### src/rtl/eth_tx_header_insert.sv
// Ethernet TX header inserter: prepends dst MAC, source MAC and ethertype to an
// AXI-Stream payload, shifting payload bytes two lanes to follow the 14-byte header.
module eth_tx_header_insert #(
  parameter logic [47:0] P_SRC_MAC = 48'h0A0B_0C0D_0E0F
) (
  input  logic        i_clk,
  input  logic        i_rst_n,
  input  logic [63:0] s_axis_tdata,
  input  logic [79:0] s_axis_tuser,
  input  logic [7:0]  s_axis_tkeep,
  input  logic        s_axis_tlast,
  input  logic        s_axis_tvalid,
  output logic        s_axis_tready,
  output logic [63:0] m_axis_tdata,
  output logic [7:0]  m_axis_tkeep,
  output logic        m_axis_tlast,
  output logic        m_axis_tvalid,
  input  logic        m_axis_tready,
  output logic [15:0] o_frame_cnt
);

  typedef enum logic [2:0] {
    ST_IDLE = 3'd0,
    ST_HDR0 = 3'd1,
    ST_HDR1 = 3'd2,
    ST_DATA = 3'd3,
    ST_TAIL = 3'd4
  } state_t;

  state_t      state_r;
  logic [47:0] rem_r;
  logic [15:0] type_r;
  logic [7:0]  tail_keep_r;
  logic        free_s;
  logic        consume_s;
  logic [47:0] prefix_s;
  logic [63:0] pay_data_s;
  logic [7:0]  pay_keep_s;
  logic        pay_last_s;
  state_t      pay_next_s;
  logic        unused_s;

  function automatic logic [63:0] mask_lanes(input logic [63:0] data, input logic [7:0] keep);
    logic [63:0] res;
    res = 64'h0;
    for (int i = 0; i < 8; i++) begin
      if (keep[i]) begin
        res[i*8 +: 8] = data[i*8 +: 8];
      end else begin
        res[i*8 +: 8] = 8'h00;
      end
    end
    return res;
  endfunction

  assign free_s    = ~m_axis_tvalid | m_axis_tready;
  assign consume_s = s_axis_tvalid & s_axis_tready;
  // The length field in tuser carries no information this block needs.
  assign unused_s  = ^s_axis_tuser[79:64];

  // Upstream ready as a function of state and output slot availability
  always_comb begin
    s_axis_tready = 1'b0;
    case (state_r)
      ST_IDLE: s_axis_tready = 1'b0;
      ST_HDR0: s_axis_tready = m_axis_tready;
      ST_HDR1: s_axis_tready = 1'b1;
      ST_DATA: s_axis_tready = free_s;
      ST_TAIL: s_axis_tready = 1'b0;
      default: s_axis_tready = 1'b0;
    endcase
  end

  // Realigned output beat formed from the carried-over bytes and the current input beat
  always_comb begin
    if (state_r == ST_DATA) begin
      prefix_s = rem_r;
    end else begin
      prefix_s = {P_SRC_MAC[31:0], type_r};
    end
    if (s_axis_tlast) begin
      if (s_axis_tkeep[5]) begin
        pay_keep_s = 8'hFF;
        pay_last_s = 1'b0;
        pay_next_s = ST_TAIL;
      end else begin
        // At most two bytes in the last beat: they fit alongside the carried six.
        pay_keep_s = {6'b11_1111, s_axis_tkeep[7:6]};
        pay_last_s = 1'b1;
        pay_next_s = ST_IDLE;
      end
    end else begin
      pay_keep_s = 8'hFF;
      pay_last_s = 1'b0;
      pay_next_s = ST_DATA;
    end
    pay_data_s = mask_lanes({prefix_s, s_axis_tdata[63:48]}, pay_keep_s);
  end

  // Framing FSM with registered output beat and frame counter
  always_ff @(posedge i_clk or negedge i_rst_n) begin
    if (!i_rst_n) begin
      state_r       <= ST_IDLE;
      rem_r         <= 48'h0;
      type_r        <= 16'h0;
      tail_keep_r   <= 8'h00;
      m_axis_tdata  <= 64'h0;
      m_axis_tkeep  <= 8'h00;
      m_axis_tlast  <= 1'b0;
      m_axis_tvalid <= 1'b0;
      o_frame_cnt   <= 16'h0;
    end else begin
      if (m_axis_tvalid && m_axis_tready && m_axis_tlast) begin
        o_frame_cnt <= o_frame_cnt + 16'd1;
      end
      case (state_r)
        ST_IDLE: begin
          if (s_axis_tvalid && free_s) begin
            m_axis_tdata  <= {s_axis_tuser[63:16], P_SRC_MAC[47:32]};
            m_axis_tkeep  <= 8'hFF;
            m_axis_tlast  <= 1'b0;
            m_axis_tvalid <= 1'b1;
            type_r        <= s_axis_tuser[15:0];
            state_r       <= ST_HDR0;
          end else if (free_s) begin
            m_axis_tdata  <= 64'h0;
            m_axis_tkeep  <= 8'h00;
            m_axis_tlast  <= 1'b0;
            m_axis_tvalid <= 1'b0;
          end
        end
        ST_HDR0, ST_HDR1, ST_DATA: begin
          if (consume_s) begin
            m_axis_tdata  <= pay_data_s;
            m_axis_tkeep  <= pay_keep_s;
            m_axis_tlast  <= pay_last_s;
            m_axis_tvalid <= 1'b1;
            rem_r         <= s_axis_tdata[47:0];
            tail_keep_r   <= {s_axis_tkeep[5:0], 2'b00};
            state_r       <= pay_next_s;
          end else if (free_s) begin
            m_axis_tdata  <= 64'h0;
            m_axis_tkeep  <= 8'h00;
            m_axis_tlast  <= 1'b0;
            m_axis_tvalid <= 1'b0;
            if (state_r == ST_HDR0) begin
              state_r <= ST_HDR1;
            end
          end
        end
        ST_TAIL: begin
          if (free_s) begin
            m_axis_tdata  <= mask_lanes({rem_r, 16'h0}, tail_keep_r);
            m_axis_tkeep  <= tail_keep_r;
            m_axis_tlast  <= 1'b1;
            m_axis_tvalid <= 1'b1;
            state_r       <= ST_IDLE;
          end
        end
        default: begin
          state_r <= ST_IDLE;
        end
      endcase
    end
  end

endmodule
### config.mk
export PLATFORM = asap7
export DESIGN_NAME = eth_tx_header_insert
export DESIGN_NICKNAME = d
export VERILOG_FILES = /design/src/rtl/eth_tx_header_insert.sv
export SDC_FILE = /design/constraint.sdc
export NUM_CORES = 1
export LEC_CHECK = 0
export BUFFER_PORTS_ARGS = -buffer_cell BUFx2_ASAP7_75t_R
export CORE_MARGIN = 1
export CORE_UTILIZATION = 47
export CORNER = BC
export DETAILED_ROUTE_END_ITERATION = 16
export PLACE_DENSITY = 0.74
export SYNTH_ARGS = -nofsm -noshare
export SYNTH_HDL_FRONTEND = slang
export SYNTH_SLANG_ARGS = --single-unit
### constraint.sdc
# times in ps, capacitances in fF
create_clock -name i_clk -period 570 [get_ports i_clk]
set_clock_uncertainty 5 [all_clocks]
set_input_delay 114 -clock i_clk [delete_from_list [all_inputs] [get_ports i_clk]]
set_output_delay 114 -clock i_clk [all_outputs]
set_load 1 [all_outputs]
### asap7_excerpts/config.mk
# From asap7/config.mk (excerpt)
# The design's config.mk overrides what is set with ?=.
export DONT_USE_CELLS          = *x1p*_ASAP7* *xp*_ASAP7*
export DONT_USE_CELLS          += SDF* ICG*
export IO_PLACER_H             ?= M4
export IO_PLACER_V             ?= M5
export PLACE_DENSITY ?= 0.60
export MIN_ROUTING_LAYER       ?= M2
export MIN_CLK_ROUTING_LAYER   ?= M4
export MAX_ROUTING_LAYER       ?= M7
### asap7_excerpts/tech.lef
# From asap7/lef/asap7_tech_1x_201209.lef (excerpt)
LAYER M1
  TYPE ROUTING ;
  DIRECTION VERTICAL ;
  PITCH 0.036 ;
  WIDTH 0.018 ;
END M1
LAYER M2
  TYPE ROUTING ;
  DIRECTION HORIZONTAL ;
  WIDTH 0.018 ;
  PITCH 0.045 0.036 ;
END M2
LAYER M3
  TYPE ROUTING ;
  DIRECTION VERTICAL ;
  PITCH 0.036 ;
  WIDTH 0.018 ;
END M3
LAYER M4
  TYPE ROUTING ;
  DIRECTION HORIZONTAL ;
  PITCH 0.048 ;
  WIDTH 0.024 ;
END M4
LAYER M5
  TYPE ROUTING ;
  DIRECTION VERTICAL ;
  PITCH 0.048 ;
  WIDTH 0.024 ;
END M5
LAYER M6
  TYPE ROUTING ;
  DIRECTION HORIZONTAL ;
  PITCH 0.064 ;
  WIDTH 0.032 ;
END M6
LAYER M7
  TYPE ROUTING ;
  DIRECTION VERTICAL ;
  PITCH 0.064 ;
  WIDTH 0.032 ;
  TYPE ROUTING ;
  DIRECTION VERTICAL ;
END M7
# From asap7/lef/asap7sc7p5t_28_R_1x_220121a.lef (excerpt)
SITE asap7sc7p5t
  CLASS CORE ;
  SIZE 0.054 BY 0.270 ;
END asap7sc7p5t
### asap7_excerpts/setRC.tcl
# From asap7/setRC.tcl (excerpt)
# kohm/um and fF/um, for estimates until the routed wires are extracted.
set_layer_rc -layer M2 -resistance 4.62311E-02 -capacitance 1.84542E-01
set_layer_rc -layer M3 -resistance 3.63251E-02 -capacitance 1.53955E-01
set_layer_rc -layer M4 -resistance 2.03083E-02 -capacitance 1.89434E-01
set_layer_rc -layer M5 -resistance 1.93005E-02 -capacitance 1.71593E-01
set_layer_rc -layer M6 -resistance 1.18619E-02 -capacitance 1.76146E-01
set_layer_rc -layer M7 -resistance 1.25311E-02 -capacitance 1.47030E-01
set_wire_rc -signal -resistance 3.23151E-02 -capacitance 1.73323E-01
set_wire_rc -clock -resistance 5.13971E-02 -capacitance 1.44549E-01
### asap7_excerpts/cells.lib
/* Parts of the Liberty data used for synthesis and timing (excerpt, values as in the source). It
   holds, for a selection of cell families, the type with the most total area after synthesis (run
   1). Some cells of the worst setup path after layout (run 1) are included. Some of that path's
   arcs have their delay table, with only the index points near the path's slews and loads. Of an
   arc's conditions, only those that set its delay on the path are kept. The other tables are
   samples, cut to their first index points. All files have the units and conditions of the first.
   Other cells, attributes and tables are omitted. */
/* asap7/lib/NLDM/asap7sc7p5t_AO_RVT_FF_nldm_211120.lib.gz */
library (asap7sc7p5t_AO_RVT_FF_nldm_211120) {
  delay_model : table_lookup;
  capacitive_load_unit (1,ff);
  leakage_power_unit : "1pW";
  time_unit : "1ps";
  voltage_unit : "1V";
  input_threshold_pct_fall : 50;
  input_threshold_pct_rise : 50;
  nom_temperature : 0;
  nom_voltage : 0.77;
  output_threshold_pct_fall : 50;
  output_threshold_pct_rise : 50;
  slew_lower_threshold_pct_fall : 10;
  slew_lower_threshold_pct_rise : 10;
  slew_upper_threshold_pct_fall : 90;
  slew_upper_threshold_pct_rise : 90;
  operating_conditions (PVT_0P77V_0C) {
    process : 1;
    temperature : 0;
    voltage : 0.77;
  }
  lu_table_template (delay_template_7x7_x1) {
    variable_1 : input_net_transition;
    variable_2 : total_output_net_capacitance;
  }
  power_lut_template (power_template_7x7_x1) {
    variable_1 : input_transition_time;
    variable_2 : total_output_net_capacitance;
  }
  cell (AO21x1_ASAP7_75t_R) {
    area : 0.08748;
    leakage_power () {
      value : 82.0151;
    }
    pin (Y) {
      direction : output;
      function : "(A1 * A2) + (B)";
      internal_power () {
        related_pin : "B";
        when : "(!A1 * !A2)";
        rise_power (power_template_7x7_x1) {
          index_1 ("5, 10");
          index_2 ("0.72, 1.44");
          values ( \
            "0.124563, 0.130423", \
            "0.118582, 0.123404" \
          );
        }
      }
    }
    pin (A1) {
      direction : input;
      capacitance : 0.620008;
      rise_capacitance : 0.620008;
      fall_capacitance : 0.611597;
    }
    pin (A2) {
      direction : input;
      capacitance : 0.634173;
      rise_capacitance : 0.634173;
      fall_capacitance : 0.634001;
    }
    pin (B) {
      direction : input;
      capacitance : 0.634463;
      rise_capacitance : 0.626818;
      fall_capacitance : 0.634463;
    }
  }
  cell (AO221x1_ASAP7_75t_R) {
    area : 0.1458;
    pin (Y) {
      direction : output;
      function : "(A1 * A2) + (B1 * B2) + (C)";
      timing () {
        related_pin : "A2";
        timing_sense : positive_unate;
        timing_type : combinational;
        when : "(A1 * !B1 * !B2 * !C)";
        cell_rise (delay_template_7x7_x1) {
          index_1 ("40, 80");
          index_2 ("0.72, 1.44");
          values ( \
            "25.9427, 28.5417", \
            "31.0109, 33.6694" \
          );
        }
      }
    }
    pin (A1) {
      direction : input;
      capacitance : 0.524398;
      rise_capacitance : 0.51688;
      fall_capacitance : 0.524398;
    }
    pin (A2) {
      direction : input;
      capacitance : 0.490212;
      rise_capacitance : 0.487368;
      fall_capacitance : 0.490212;
    }
    pin (B1) {
      direction : input;
      capacitance : 0.570435;
      rise_capacitance : 0.570421;
      fall_capacitance : 0.570435;
    }
    pin (B2) {
      direction : input;
      capacitance : 0.537586;
      rise_capacitance : 0.537586;
      fall_capacitance : 0.532511;
    }
    pin (C) {
      direction : input;
      capacitance : 0.534412;
      rise_capacitance : 0.526688;
      fall_capacitance : 0.534412;
    }
  }
}
/* asap7/lib/NLDM/asap7sc7p5t_INVBUF_RVT_FF_nldm_220122.lib.gz */
library (asap7sc7p5t_INVBUF_RVT_FF_nldm_211120) {
  lu_table_template (delay_template_7x7_x1) {
    variable_1 : input_net_transition;
    variable_2 : total_output_net_capacitance;
  }
  cell (BUFx2_ASAP7_75t_R) {
    area : 0.0729;
    leakage_power () {
      value : 86.9786;
    }
    pin (Y) {
      direction : output;
      function : "A";
    }
    pin (A) {
      direction : input;
      capacitance : 0.577042;
      rise_capacitance : 0.577042;
      fall_capacitance : 0.576706;
    }
  }
  cell (BUFx3_ASAP7_75t_R) {
    area : 0.08748;
    pin (Y) {
      direction : output;
      function : "A";
      timing () {
        related_pin : "A";
        timing_sense : positive_unate;
        timing_type : combinational;
        cell_rise (delay_template_7x7_x1) {
          index_1 ("40, 80, 160");
          index_2 ("11.52, 23.04, 46.08");
          values ( \
            "29.4169, 39.6587, 60.0748", \
            "34.2457, 44.549, 64.9698", \
            "40.4207, 50.6544, 71.1613" \
          );
        }
      }
    }
    pin (A) {
      direction : input;
      capacitance : 0.693513;
      rise_capacitance : 0.693366;
      fall_capacitance : 0.693513;
    }
  }
  cell (INVx1_ASAP7_75t_R) {
    area : 0.04374;
    leakage_power () {
      value : 32.6162;
    }
    pin (Y) {
      direction : output;
      function : "!A";
      timing () {
        related_pin : "A";
        timing_sense : negative_unate;
        timing_type : combinational;
        cell_fall (delay_template_7x7_x1) {
          index_1 ("80, 160");
          index_2 ("5.76, 11.52");
          values ( \
            "35.6269, 53.035", \
            "45.8437, 69.4384" \
          );
        }
      }
    }
    pin (A) {
      direction : input;
      capacitance : 0.683716;
      rise_capacitance : 0.683678;
      fall_capacitance : 0.683716;
    }
  }
}
/* asap7/lib/NLDM/asap7sc7p5t_SIMPLE_RVT_FF_nldm_211120.lib.gz */
library (asap7sc7p5t_SIMPLE_RVT_FF_nldm_250407) {
  lu_table_template (delay_template_7x7) {
    variable_1 : input_net_transition;
    variable_2 : total_output_net_capacitance;
  }
  cell (AND4x1_ASAP7_75t_R) {
    area : 0.10206;
    pin (Y) {
      direction : output;
      function : "(A * B * C * D)";
      timing () {
        related_pin : "D";
        timing_sense : positive_unate;
        timing_type : combinational;
        cell_rise (delay_template_7x7) {
          index_1 ("80, 160, 320");
          index_2 ("11.52, 23.04");
          values ( \
            "59.0565, 89.5232", \
            "62.9146, 93.4259", \
            "68.9572, 99.7136" \
          );
        }
      }
    }
    pin (A) {
      direction : input;
      capacitance : 0.65759;
      rise_capacitance : 0.656388;
      fall_capacitance : 0.65759;
    }
    pin (B) {
      direction : input;
      capacitance : 0.613859;
      rise_capacitance : 0.613859;
      fall_capacitance : 0.603316;
    }
    pin (C) {
      direction : input;
      capacitance : 0.612111;
      rise_capacitance : 0.612111;
      fall_capacitance : 0.600632;
    }
    pin (D) {
      direction : input;
      capacitance : 0.630056;
      rise_capacitance : 0.630056;
      fall_capacitance : 0.617848;
    }
  }
  cell (NAND2x1_ASAP7_75t_R) {
    area : 0.08748;
    pin (Y) {
      direction : output;
      function : "(!A) + (!B)";
      timing () {
        related_pin : "A";
        timing_sense : negative_unate;
        timing_type : combinational;
        cell_rise (delay_template_7x7) {
          index_1 ("80, 160, 320");
          index_2 ("11.52, 23.04, 46.08");
          values ( \
            "62.784, 93.2773, 153.858", \
            "84.8613, 121.191, 182.38", \
            "116.418, 164.373, 238.201" \
          );
        }
      }
    }
    pin (A) {
      direction : input;
      capacitance : 1.07898;
      rise_capacitance : 1.07898;
      fall_capacitance : 1.04531;
    }
    pin (B) {
      direction : input;
      capacitance : 1.08055;
      rise_capacitance : 1.07894;
      fall_capacitance : 1.08055;
    }
  }
  cell (NOR2x1_ASAP7_75t_R) {
    area : 0.08748;
    cell_leakage_power : 45.8729;
    leakage_power () {
      value : 45.8729;
    }
    pin (Y) {
      direction : output;
      function : "(!A * !B)";
    }
    pin (A) {
      direction : input;
      capacitance : 1.08944;
      rise_capacitance : 1.05275;
      fall_capacitance : 1.08944;
    }
    pin (B) {
      direction : input;
      capacitance : 1.10419;
      rise_capacitance : 1.10419;
      fall_capacitance : 1.10223;
    }
  }
}
/* asap7/lib/NLDM/asap7sc7p5t_SEQ_RVT_FF_nldm_220123.lib */
library (asap7sc7p5t_SEQ_RVT_FF_nldm_220123) {
  lu_table_template (delay_template_7x7) {
    variable_1 : input_net_transition;
    variable_2 : total_output_net_capacitance;
  }
  power_lut_template (passive_power_template_7x1) {
    variable_1 : input_transition_time;
  }
  cell (DFFASRHQNx1_ASAP7_75t_R) {
    area : 0.37908;
    leakage_power () {
      value : 190.671;
    }
    pin (QN) {
      direction : output;
      function : "IQN";
      timing () {
        related_pin : "CLK";
        timing_sense : non_unate;
        timing_type : rising_edge;
        cell_rise (delay_template_7x7) {
          index_1 ("10, 20");
          index_2 ("5.76, 11.52, 23.04, 46.08");
          values ( \
            "57.5094, 74.0094, 104.727, 165.441", \
            "60.2201, 76.7139, 107.432, 168.159" \
          );
        }
      }
    }
    pin (CLK) {
      direction : input;
      capacitance : 0.503152;
      rise_capacitance : 0.503152;
      fall_capacitance : 0.502958;
      internal_power () {
        when : "(!D * !RESETN * !SETN * !QN)";
        rise_power (passive_power_template_7x1) {
          index_1 ("5, 10");
          values ( \
            "0.3345, 0.32966" \
          );
        }
      }
    }
    pin (D) {
      direction : input;
      capacitance : 0.623429;
      rise_capacitance : 0.623429;
      fall_capacitance : 0.620511;
    }
    pin (RESETN) {
      direction : input;
      capacitance : 0.802909;
      rise_capacitance : 0.802909;
      fall_capacitance : 0.800303;
    }
    pin (SETN) {
      direction : input;
      capacitance : 1.16446;
      rise_capacitance : 1.16211;
      fall_capacitance : 1.16446;
    }
    ff (IQN,IQNN) {
      clear : "!SETN";
      clocked_on : "CLK";
      next_state : "!D";
      preset : "!RESETN";
    }
  }
}
# Use of the excerpt's cells after synthesis (run 1)
[synth_cell_usage] cell="DFFASRHQNx1" count=163 total_area_um2=61.790
[synth_cell_usage] cell="AO21x1" count=119 total_area_um2=10.410
[synth_cell_usage] cell="NOR2x1" count=87 total_area_um2=7.611
[synth_cell_usage] cell="INVx1" count=121 total_area_um2=5.293
[synth_cell_usage] cell="BUFx2" count=45 total_area_um2=3.280
[synth_cell_usage] cell="AO221x1" count=12 total_area_um2=1.750
[synth_cell_usage] cell="NAND2x1" count=11 total_area_um2=0.962
[synth_cell_usage] cell="AND4x1" count=1 total_area_um2=0.102
[synth_cell_usage] cell="types not in the excerpt (21)" count=194 total_area_um2=23.765
[synth_cell_usage] cell="total" count=753 total_area_um2=114.963

# Worst setup path after layout (run 1), arc by arc
# With extracted wires. A load is pins plus wire; the timer also models wire resistance, so a delay can differ from the table's value at that load.
[layout_launch] kind="register to register" launch_clk_at_ps=63.0
[layout_arcs] cell="DFFASRHQNx1" arc="CLK to QN" edges="rise to rise" input_wire_delay_ps=0.0 in_slew_ps=13.4 output_load_fF=18.02 arc_delay_ps=90.1
[layout_arcs] cell="INVx1" arc="A to Y" edges="rise to fall" input_wire_delay_ps=5.0 in_slew_ps=121.2 output_load_fF=10.96 arc_delay_ps=58.4
[layout_arcs] cell="NAND2x1" arc="A to Y" edges="fall to rise" input_wire_delay_ps=1.7 in_slew_ps=83.6 output_load_fF=15.27 arc_delay_ps=72.8
[layout_arcs] cell="AND4x1" arc="D to Y" edges="rise to rise" input_wire_delay_ps=1.5 in_slew_ps=108.7 output_load_fF=14.81 arc_delay_ps=66.8
[layout_arcs] cell="BUFx3" arc="A to Y" edges="rise to rise" input_wire_delay_ps=0.7 in_slew_ps=98.9 output_load_fF=16.45 arc_delay_ps=37.5
[layout_arcs] cell="AO221x1" arc="A2 to Y" edges="rise to rise" input_wire_delay_ps=5.1 in_slew_ps=42.8 output_load_fF=0.58 arc_delay_ps=25.8
[layout_arcs] cell="AO22x1" arc="B2 to Y" edges="rise to rise" input_wire_delay_ps=0.0 in_slew_ps=9.2 output_load_fF=0.72 arc_delay_ps=16.3
[layout_capture] arrival_time_ps=444.9 required_ps=611.4 path_slack_ps=166.5

==> impl_metrics.env, run 1 <==
export IMPL_core_um2=240
export IMPL_cp_required_ps=611
export IMPL_seq_area_frac_synth_pct=53.7
export IMPL_reg2reg_slack_ps=166
export IMPL_status="completed"
export IMPL_postCtsHoldBufs=0
export IMPL_wl_m3_um=1200
export IMPL_overflow=0
export IMPL_postRouteAntennaNets=0
export IMPL_fmax_mhz=2480
export IMPL_worstRegToRegCells=6
export IMPL_drive_gt1_share_pct=29.5
export IMPL_utilization_pct=60.4
export IMPL_synth_most_common_cell="DFFASRHQNx1"
export IMPL_core_rowCount=57
export IMPL_ys_types=29
export IMPL_reg2reg_to="m_axis_tdata[50]"
export IMPL_hold_class="flop to flop"
export IMPL_synth_largest_area_cell="DFFASRHQNx1"
export IMPL_grt_max_degree=68
export IMPL_grt_pass1_vias=7937
export IMPL_drv_slew=0
export IMPL_portBuffers=231
export IMPL_synth_area_leaders="DFFASRHQNx1 54%, AO21x1 9.1%, NOR2x1 6.6%, INVx1 4.6%, AO22x1 4.6%"
export IMPL_grtUsagem3_pct=19.3
export IMPL_yosysWarnings=1
export IMPL_synth_commonest_cells="163 x DFFASRHQNx1, 121 x INVx1, 119 x AO21x1, 87 x NOR2x1, 45 x BUFx2"
export IMPL_initial_utilization_pct=47.9
export IMPL_drc=0
export IMPL_switchingPower_mw=0.721
export IMPL_min_period_ps=404
export IMPL_rsz0062_at_grt="no"
export IMPL_wl_per_cell_um=2.13
export IMPL_clk_latency_ps=63
export IMPL_cts_resized=0
export IMPL_dp_hpwl_um=1930
export IMPL_syn_to_final_growth_pct=26.2
export IMPL_dr_pass1_iters=6
export IMPL_yosys_area_top_type_share_pct=53.7
export IMPL_numCtsBuffers=17
export IMPL_power_mw=2.01
export IMPL_cts_tree="built"
export IMPL_switching_share_pct=35.8
export IMPL_finalCritPeriodShare_pct=70.8
export IMPL_clk_pin_slew_ps=13
export IMPL_m2_usage_pct=24.8
export IMPL_nets=1283
export IMPL_max_slew_margin_pct=41.6
export IMPL_dieHeight_um=17.6
export IMPL_cp_start_kind="flop"
export IMPL_setup_tns_ps=0
export IMPL_routed_via_density=6.85
export IMPL_clockBufferDepth=2
export IMPL_power_frac_seq_pct=39.6
export IMPL_async_flop_share_pct=100
export IMPL_synth_avg_cell_area_um2=0.153
export IMPL_setup_violations=0
export IMPL_ctsRootBufferMaster="BUFx4"
export IMPL_syn_inst=753
export IMPL_grt_pass1_wl_um=4150
export IMPL_drt_iter0_markers=204
export IMPL_route_vias_total=8584
export IMPL_ir_drop_uv=3460
export IMPL_grt_use_m4_pct=4.65
export IMPL_ys_seq_elements=163
export IMPL_crit_reg2reg_launch="state_r[2]"
export IMPL_die_area_um2=311
export IMPL_end_kind="flop"
export IMPL_leakage_nw=62.7
export IMPL_cap_violations=0
export IMPL_wirelength_um=2670
export IMPL_top_usage_layer="M2"
export IMPL_cts_sinks=163
export IMPL_diodes=0
export IMPL_wirelength_m2_um=912
export IMPL_m4_length_um=408
export IMPL_worst_pin_slew_ps=187
export IMPL_worstSetupStartpoint="state_r[2]"
export IMPL_h_tree_depth=4
export IMPL_grt_usage_pct=10.5
export IMPL_syn_cell_area_um2=115
export IMPL_crit_end="m_axis_tdata[50]"
export IMPL_synth_flop_cell="DFFASRHQNx1"
export IMPL_p_comb_share_pct=40.4
export IMPL_cp_max_fo=21
export IMPL_fin_area_um2=145
export IMPL_io_pins=248
export IMPL_clockPowerShare_pct=20.0
export IMPL_die_w_um=17.6
export IMPL_place_gp_congestion=0.552
export IMPL_arrival_ps=445
export IMPL_critPathKind="flop to flop"
export IMPL_hold_viol_final=0
export IMPL_timing_hold_ws_ps=33.7
export IMPL_intPower_mw=1.29
export IMPL_postCtsSetupRepairBufs=0
export IMPL_placed_cell_area_um2=140
export IMPL_powerDensity_nw_per_um2=13900
-- layout make-up --
type | instances | area [um2]
timing repair buffer | 237 | 17.4
multi-input combinational | 423 | 44.6
inverter | 121 | 5.29
tap | 114 | 3.32
clock buffer | 21 | 4.24
clock inverter | 11 | 1.25
fill | 1347 | 95.1
sequential | 163 | 61.8
tie | 163 | 7.13
-- registers in the layout (all words and copies together) (netlist names) --
name / count
o_frame_cnt: 16
m_axis_tdata: 64
type_r: 16
m_axis_tvalid: 1
tail_keep_r: 6
rem_r: 48
m_axis_tlast: 1
m_axis_tkeep: 8
state_r: 3
-- power by group through the flow --
stage | combinational, mW | sequential (mW) | clock [mW]
6_report | 0.814 | 0.797 | 0.403
5_1_grt | 0.858 | 0.808 | 0.420
4_1_cts | 0.816 | 0.798 | 0.407
3_5_place_dp | 0.814 | 0.807 | 0
3_3_place_gp | 0.808 | 0.803 | 0
2_1_floorplan | 0.648 | 0.782 | 0
-- routing by layer --
metal  vias up  share of wire, %
M4         138                15
M6           0                 0
M3         642                45
M2        4670                34
M1        3134                 -
M7           -                 0
M5           0               5.9
-- cells by family (layout without fill, tap and decap cells) --
logic type,Yosys count,count (layout),synth area share (%)
and+or+nand+nor,149,149,11.5
AOI/OAI and AO/OA,260,260,25.4
xor gates and xnor gates,13,13,1.83
adders and majority gates,1,1,0.114
other,1,163,0.0380
buffers and inverters,166,390,7.46
DFF,163,163,53.7
-- worst max-delay path, cell delays in order (launching register included) --
cell and delay, ps:
DFFASRHQNx1 90, INVx1 58, NAND2x1 73, AND4x1 67, BUFx3 38, AO221x1 26
AO22x1 16
-- worst min-delay path by stage --
stage	cells after the start	slack, ps	end	startpoint
final	1	34	m_axis_tkeep[5]	m_axis_tkeep[5]
after global routing	1	35	m_axis_tdata[1]	m_axis_tdata[1]
after global placement	1	33	m_axis_tkeep[1]	m_axis_tkeep[1]
after CTS	1	34	m_axis_tkeep[5]	m_axis_tkeep[5]
after detailed placement	1	33	m_axis_tkeep[0]	m_axis_tkeep[0]
after floorplan	1	32	m_axis_tkeep[1]	m_axis_tkeep[1]
-- per-stage QoR --
| stage | std cells | setup slack [ps] |
|---|---|---|
| after floorplan | 915 | 268 |
| after global placement | 1221 | 134 |
| after detailed placement | 1221 | 135 |
| after CTS | 1253 | 175 |
| after global routing | 1253 | 158 |
| final | 1253 | 166 |
-- placed cells by master, fill, tap and decap left out, drive strengths merged, types with 3 or more instances in the layout --
master,instances
AND2,10
OA22,3
AO22,40
NAND2,11
AND3,16
AO21,119
AO32,7
OAI21,13
AO221,12
TIEHI,163
DFFASRHQN,163
BUF,258
NOR2,87
AOI21,6
OA222,12
OA21,18
OR2,9
XNOR2,13
OR3,9
INV,131
OR4,4
AOI22,9
OAI22,18
Power figures use the tool's default switching activity.
==> run 2: changes to the inputs <==
--- a/config.mk
+++ b/config.mk
@@ -5,6 +5,7 @@
 export SDC_FILE = /design/constraint.sdc
 export NUM_CORES = 1
 export LEC_CHECK = 0
+export ABC_AREA = 1
 export BUFFER_PORTS_ARGS = -buffer_cell BUFx2_ASAP7_75t_R
 export CORE_MARGIN = 1
 export CORE_UTILIZATION = 47
==> constraint.sdc (replaced) <==
# times in ps, capacitances in fF
create_clock -name i_clk -period 340 [get_ports i_clk]
set_clock_uncertainty 5 [all_clocks]
set_input_delay 68 -clock i_clk [delete_from_list [all_inputs] [get_ports i_clk]]
set_output_delay 68 -clock i_clk [all_outputs]
set_load 1 [all_outputs]
==> impl_metrics.env, run 2 <==
export IMPL_hold_path_startpoint="s_axis_tdata[31]"
export IMPL_cap_violations=0
export IMPL_core_um2=312
export IMPL_regMostFlops="m_axis_tdata"
export IMPL_powerDensity_nw_per_um2=23000
export IMPL_ir_drop_uv=8630
export IMPL_finalCritPeriodShare_pct=96.2
export IMPL_setup_tns_ps=0
export IMPL_h_tree_depth=4
export IMPL_crit_reg2reg_launch="state_r[0]"
export IMPL_reg_top3="m_axis_tdata x64, rem_r x48"
export IMPL_route_vias_total=11500
export IMPL_place_gp_congestion=0.566
export IMPL_clk_pin_slew_ps=15
export IMPL_cp_max_fo=25
export IMPL_routed_via_density=6.98
export IMPL_drv_slew=0
export IMPL_utilization_pct=57.7
export IMPL_fin_area_um2=180
export IMPL_worstRegToRegCells=9
export IMPL_initial_utilization_pct=47.9
export IMPL_hold_depth=2
export IMPL_max_slew_margin_pct=61.4
export IMPL_largest_reg_flops=64
export IMPL_clk_latency_ps=65
export IMPL_cts_tree="built"
export IMPL_arrival_ps=254
export IMPL_numCtsBuffers=17
export IMPL_overflow=0
export IMPL_rsz0062_at_grt="no"
export IMPL_core_rowCount=65
export IMPL_grt_pass1_wl_um=5570
export IMPL_ys_types=34
export IMPL_portBuffers=231
export IMPL_synth_most_common_cell="DFFASRHQNx1"
export IMPL_fmax_mhz=3060
export IMPL_grt_usage_pct=11.1
export IMPL_async_flop_share_pct=100
export IMPL_min_period_ps=327
export IMPL_io_pins=248
export IMPL_ctsRootBufferMaster="BUFx4"
export IMPL_dr_pass1_iters=3
export IMPL_ys_seq_elements=163
export IMPL_yosys_area_top_type_share_pct=41.4
export IMPL_critPathKind="flop to output port"
export IMPL_placed_cell_area_um2=175
export IMPL_drt_iter0_markers=277
export IMPL_synth_flop_cell="DFFASRHQNx1"
export IMPL_final_cell_mix="231 x BUFx2, 163 x DFFASRHQNx1, 163 x TIEHIx1, 152 x INVx1, 131 x NAND2x1"
export IMPL_syn_to_final_growth_pct=20.4
export IMPL_clockBufferDepth=2
export IMPL_worstSetupStartpoint="state_r[0]"
export IMPL_dp_cells=1618
export IMPL_timing_hold_ws_ps=9.17
export IMPL_grt_pass1_vias=11000
export IMPL_syn_cell_area_um2=149
export IMPL_syn_inst=1135
export IMPL_fillers=1769
export IMPL_hold_viol_final=0
export IMPL_fin_cells=1650
export IMPL_leakage_nw=94.0
export IMPL_worst_pin_slew_ps=123
export IMPL_final_common_cell="BUFx2"
export IMPL_setup_violations=0
export IMPL_cts_sinks=163
export IMPL_drc=0
export IMPL_synth_avg_cell_area_um2=0.132
export IMPL_cp_required_ps=267
export IMPL_diodes=0
export IMPL_hold_class="input pin to flop"
export IMPL_wirelength_um=3590
export IMPL_synth_commonest_cells="163 x DFFASRHQNx1, 152 x INVx1, 131 x NAND2x1, 125 x AO21x1, 100 x AND2x2"
export IMPL_synth_area_leaders="DFFASRHQNx1 41%, NAND2x1 7.7%, AO21x1 7.3%, AND2x2 5.9%, AOI21x1 5.1%"
export IMPL_seq_area_frac_synth_pct=41.4
export IMPL_postRouteAntennaNets=0
export IMPL_status="completed"
export IMPL_end_kind="output port"
export IMPL_dp_hpwl_um=2560
export IMPL_die_area_um2=393
export IMPL_die_w_um=19.8
export IMPL_yosysWarnings=1
export IMPL_drive_gt1_share_pct=33.8
export IMPL_wl_per_cell_um=2.18
export IMPL_cp_start_kind="flop"
export IMPL_grt_max_degree=59
export IMPL_synth_largest_area_cell="DFFASRHQNx1"
export IMPL_dieHeight_um=19.8
export IMPL_nets=1665
-- run 2: through the flow --
step                      total power, mW  worst slack, ps
final                                4.14             12.9
after global routing                 4.29             3.36
after CTS                            4.15             8.42
after detailed placement             3.51             20.5
after global placement               3.49             21.7
after floorplan                      3.13             96.6
-- run 2: timing repair --
item | in CTS | in global routing
setup buffers | 1 | 0
pin swaps | 0 | 0
endpoints found under the setup margin | 1 | 1
resized for setup | 0 | 1
hold buffers | 0 | 0
endpoints found under the hold margin | 0 | 0
-- run 2: final timing paths --
kind / to / slack, ps
max in group asynchronous: m_axis_tdata[49] / 231
worst max-delay path: s_axis_tready / 13
min in group asynchronous: m_axis_tdata[30] / 13
worst max register to register: m_axis_tkeep[0] / 34
worst min register to register: m_axis_tdata[2] / 33
worst min-delay path: rem_r[31] / 9
-- run 2: power breakdown --
part	internal, mW	switching [mW]	leakage, nW
sequential	1.10	0.216	18.3
combinational	0.979	1.21	71.3
clock	0.334	0.301	4.33
-- run 2: final cells by class --
cell class	count	area [um2]	share of cell area, %
multi-input combinational	747	75.0	41.7
sequential	163	61.8	34.3
timing repair buffer	263	20.7	11.5
tie	163	7.13	3.96
inverter	153	6.72	3.74
clock buffer	20	3.85	2.14
tap	130	3.79	2.11
clock inverter	11	0.948	0.527
-- run 2: worst max-delay path, stage by stage (launching register included) --
cell	delay, ps
DFFASRHQNx1	51
NAND2x2	21
AND2x4	31
NAND2x2	18
NOR2x2	14
BUFx4f	28
BUFx2	20
-- run 2: metal layers --
metal	routed length, um	vias to the layer above	share of wire, %	GRT usage [%]
M3	1750	756	49	22.7
M1	-	4297	-	-
M4	377	152	10	3.07
M6	0	0	0	0
M7	0	-	0	0
M2	1300	6319	36	25.3
M5	161	0	4.5	3.27
-- run 2: cell families (layout without fill, tap and decap cells) --
family | after synthesis | in the layout | share of synthesized area [%]
AO/OA/AOI/OAI | 368 | 368 | 26.6
flip-flops | 163 | 163 | 41.4
buffers and inverters | 224 | 447 | 8.55
other | 1 | 163 | 0.0293
XOR/XNOR | 11 | 11 | 1.18
AND/OR/NAND/NOR | 368 | 368 | 22.3
==> run 3: changes to the inputs <==
--- a/config.mk
+++ b/config.mk
@@ -8,10 +8,10 @@
 export ABC_AREA = 1
 export BUFFER_PORTS_ARGS = -buffer_cell BUFx2_ASAP7_75t_R
 export CORE_MARGIN = 1
-export CORE_UTILIZATION = 47
+export CORE_UTILIZATION = 46
 export CORNER = BC
 export DETAILED_ROUTE_END_ITERATION = 16
-export PLACE_DENSITY = 0.74
+export PLACE_DENSITY = 0.73
 export SYNTH_ARGS = -nofsm -noshare
 export SYNTH_HDL_FRONTEND = slang
 export SYNTH_SLANG_ARGS = --single-unit
==> impl_metrics.env, run 3 (synthesized netlist as in run 2, its figures left out) <==
export IMPL_status="completed"
export IMPL_switchingPower_mw=1.74
export IMPL_powerDensity_nw_per_um2=23100
export IMPL_worst_pin_slew_ps=147
export IMPL_worstSetupStartpoint="state_r[0]"
export IMPL_drive_gt1_share_pct=33.6
export IMPL_numCtsBuffers=17
export IMPL_die_w_um=20.0
export IMPL_fillers=1775
export IMPL_ir_drop_uv=8010
export IMPL_wirelength_um=3600
export IMPL_grt_pass1_wl_um=5610
export IMPL_worstRegToRegCells=10
export IMPL_multi_input_area_um2=75.0
export IMPL_routed_via_density=7.08
export IMPL_final_common_cell="BUFx2"
export IMPL_drc=0
export IMPL_fmax_mhz=3050
export IMPL_wl_per_cell_um=2.19
export IMPL_portBuffers=231
export IMPL_final_cell_mix="231 x BUFx2, 163 x DFFASRHQNx1, 163 x TIEHIx1, 152 x INVx1, 131 x NAND2x1"
export IMPL_regMostFlops="m_axis_tdata"
export IMPL_die_area_um2=401
export IMPL_clk_latency_ps=65
export IMPL_cp_max_fo=24
export IMPL_critPathKind="flop to output port"
export IMPL_h_tree_depth=4
export IMPL_cts_tree="built"
export IMPL_dieHeight_um=20.0
export IMPL_ctsRootBufferMaster="BUFx4"
export IMPL_clockBufferDepth=2
export IMPL_power_frac_seq_pct=31.7
export IMPL_core_rowCount=66
export IMPL_intPower_mw=2.41
export IMPL_largest_reg_flops=64
export IMPL_syn_to_final_growth_pct=20.2
export IMPL_overflow=0
export IMPL_cp_required_ps=267
export IMPL_initial_utilization_pct=46.6
export IMPL_switching_share_pct=41.9
export IMPL_nets=1660
export IMPL_p_comb_share_pct=53.1
export IMPL_clockPowerShare_pct=15.1
export IMPL_m2_usage_pct=26.2
export IMPL_hold_path_startpoint="s_axis_tdata[0]"
export IMPL_utilization_pct=56.1
export IMPL_place_gp_congestion=0.564
export IMPL_grtUsagem3_pct=20.6
export IMPL_hold_viol_final=0
export IMPL_dp_hpwl_um=2590
export IMPL_setup_violations=0
export IMPL_reg2reg_to="m_axis_tdata[24]"
export IMPL_holdPathEnd="rem_r[0]"
export IMPL_drt_iter0_markers=278
export IMPL_top_usage_layer="M2"
export IMPL_route_vias_total=11700
export IMPL_grt_pass1_vias=10500
export IMPL_setup_tns_ps=0
export IMPL_crit_reg2reg_launch="state_r[0]"
export IMPL_reg2reg_slack_ps=40
export IMPL_leakage_nw=93.4
export IMPL_drv_slew=0
export IMPL_max_slew_margin_pct=54.2
export IMPL_hold_depth=2
export IMPL_reg_top3="m_axis_tdata x64, rem_r x48"
export IMPL_arrival_ps=255
export IMPL_clk_pin_slew_ps=16
export IMPL_end_kind="output port"
export IMPL_regArea_um2=61.8
export IMPL_cts_sinks=163
export IMPL_postRouteAntennaNets=0
export IMPL_grt_max_degree=78
export IMPL_cp_start_kind="flop"
export IMPL_min_period_ps=328
export IMPL_finalCritPeriodShare_pct=96.6
export IMPL_hold_class="input pin to flop"
export IMPL_grt_use_m4_pct=3.10
export IMPL_diodes=0
export IMPL_dr_pass1_iters=4
export IMPL_rsz0062_at_grt="no"
export IMPL_grt_usage_pct=10.9
export IMPL_core_um2=320
export IMPL_io_pins=248
export IMPL_cap_violations=0
-- run 3: cell count changes in the layout (fill, tap and decap cells not counted) --
cell and change:
AND2x4 -1, AND2x6 +1, BUFx12 -1, BUFx24 +1, BUFx3 -3, BUFx6f -4, INVx3 -4, INVx4 +3
INVx5 +3
-- run 3: what timing repair did --
item	in CTS	in global routing
setup endpoints to repair	1	1
gates resized for setup	0	2
endpoints found under the hold margin	0	2
setup buffers	1	0
hold buffers	0	1
-- run 3: area by class of cell --
| class | count | share of cell area, % |
|---|---|---|
| Clock inverter | 13 | 0.682 |
| Timing Repair Buffer | 258 | 11.4 |
| Tie cell | 163 | 3.97 |
| Clock buffer | 18 | 1.97 |
| Multi-Input combinational cell | 747 | 41.7 |
| Tap cell | 132 | 2.14 |
| Inverter | 153 | 3.74 |
| Sequential cell | 163 | 34.4 |
-- run 3: worst max-delay path: stages (launching register included) --
cell and delay (ps):
DFFASRHQNx1 52, NAND2x2 21, AND2x6 30, NAND2x2 16, NOR2x2 13, BUFx4f 26
BUFx2 21
-- run 3: power by group through the flow --
| stage | logic (mW) | registers [mW] | clock network [mW] |
|---|---|---|---|
| finish | 2.20 | 1.31 | 0.628 |
| global route | 2.31 | 1.33 | 0.657 |
| CTS | 2.20 | 1.32 | 0.634 |
| detailed placement | 2.19 | 1.33 | 0 |
| global placement | 2.17 | 1.33 | 0 |
| floorplan | 1.83 | 1.30 | 0 |
-- run 3: worst max-delay path by stage --
stage	cells past startpoint	to
after floorplan	7	type_r[10]
after global placement	11	m_axis_tdata[47]
after detailed placement	11	m_axis_tdata[24]
after CTS	6	s_axis_tready
after global routing	6	s_axis_tready
final	6	s_axis_tready
-- run 3: routing by layer --
metal | wire length (um) | share of wire, %
M7 | 0 | 0
M6 | 0 | 0
M5 | 179 | 5.0
M4 | 386 | 11
M3 | 1670 | 46
M2 | 1370 | 38
-- run 3: stage by stage --
step | area (um2) | hold WS, ps | total power [mW] | worst slack [ps] | std cells
floorplan | 157 | 31.9 | 3.13 | 96.6 | 1297
global placement | 175 | 32.8 | 3.50 | 34.8 | 1614
detailed placement | 175 | 33.2 | 3.52 | 30.9 | 1614
CTS | 180 | 6.55 | 4.15 | 5.39 | 1646
global route | 180 | 5.78 | 4.29 | 3.59 | 1647
finish | 180 | 8.46 | 4.15 | 11.6 | 1647
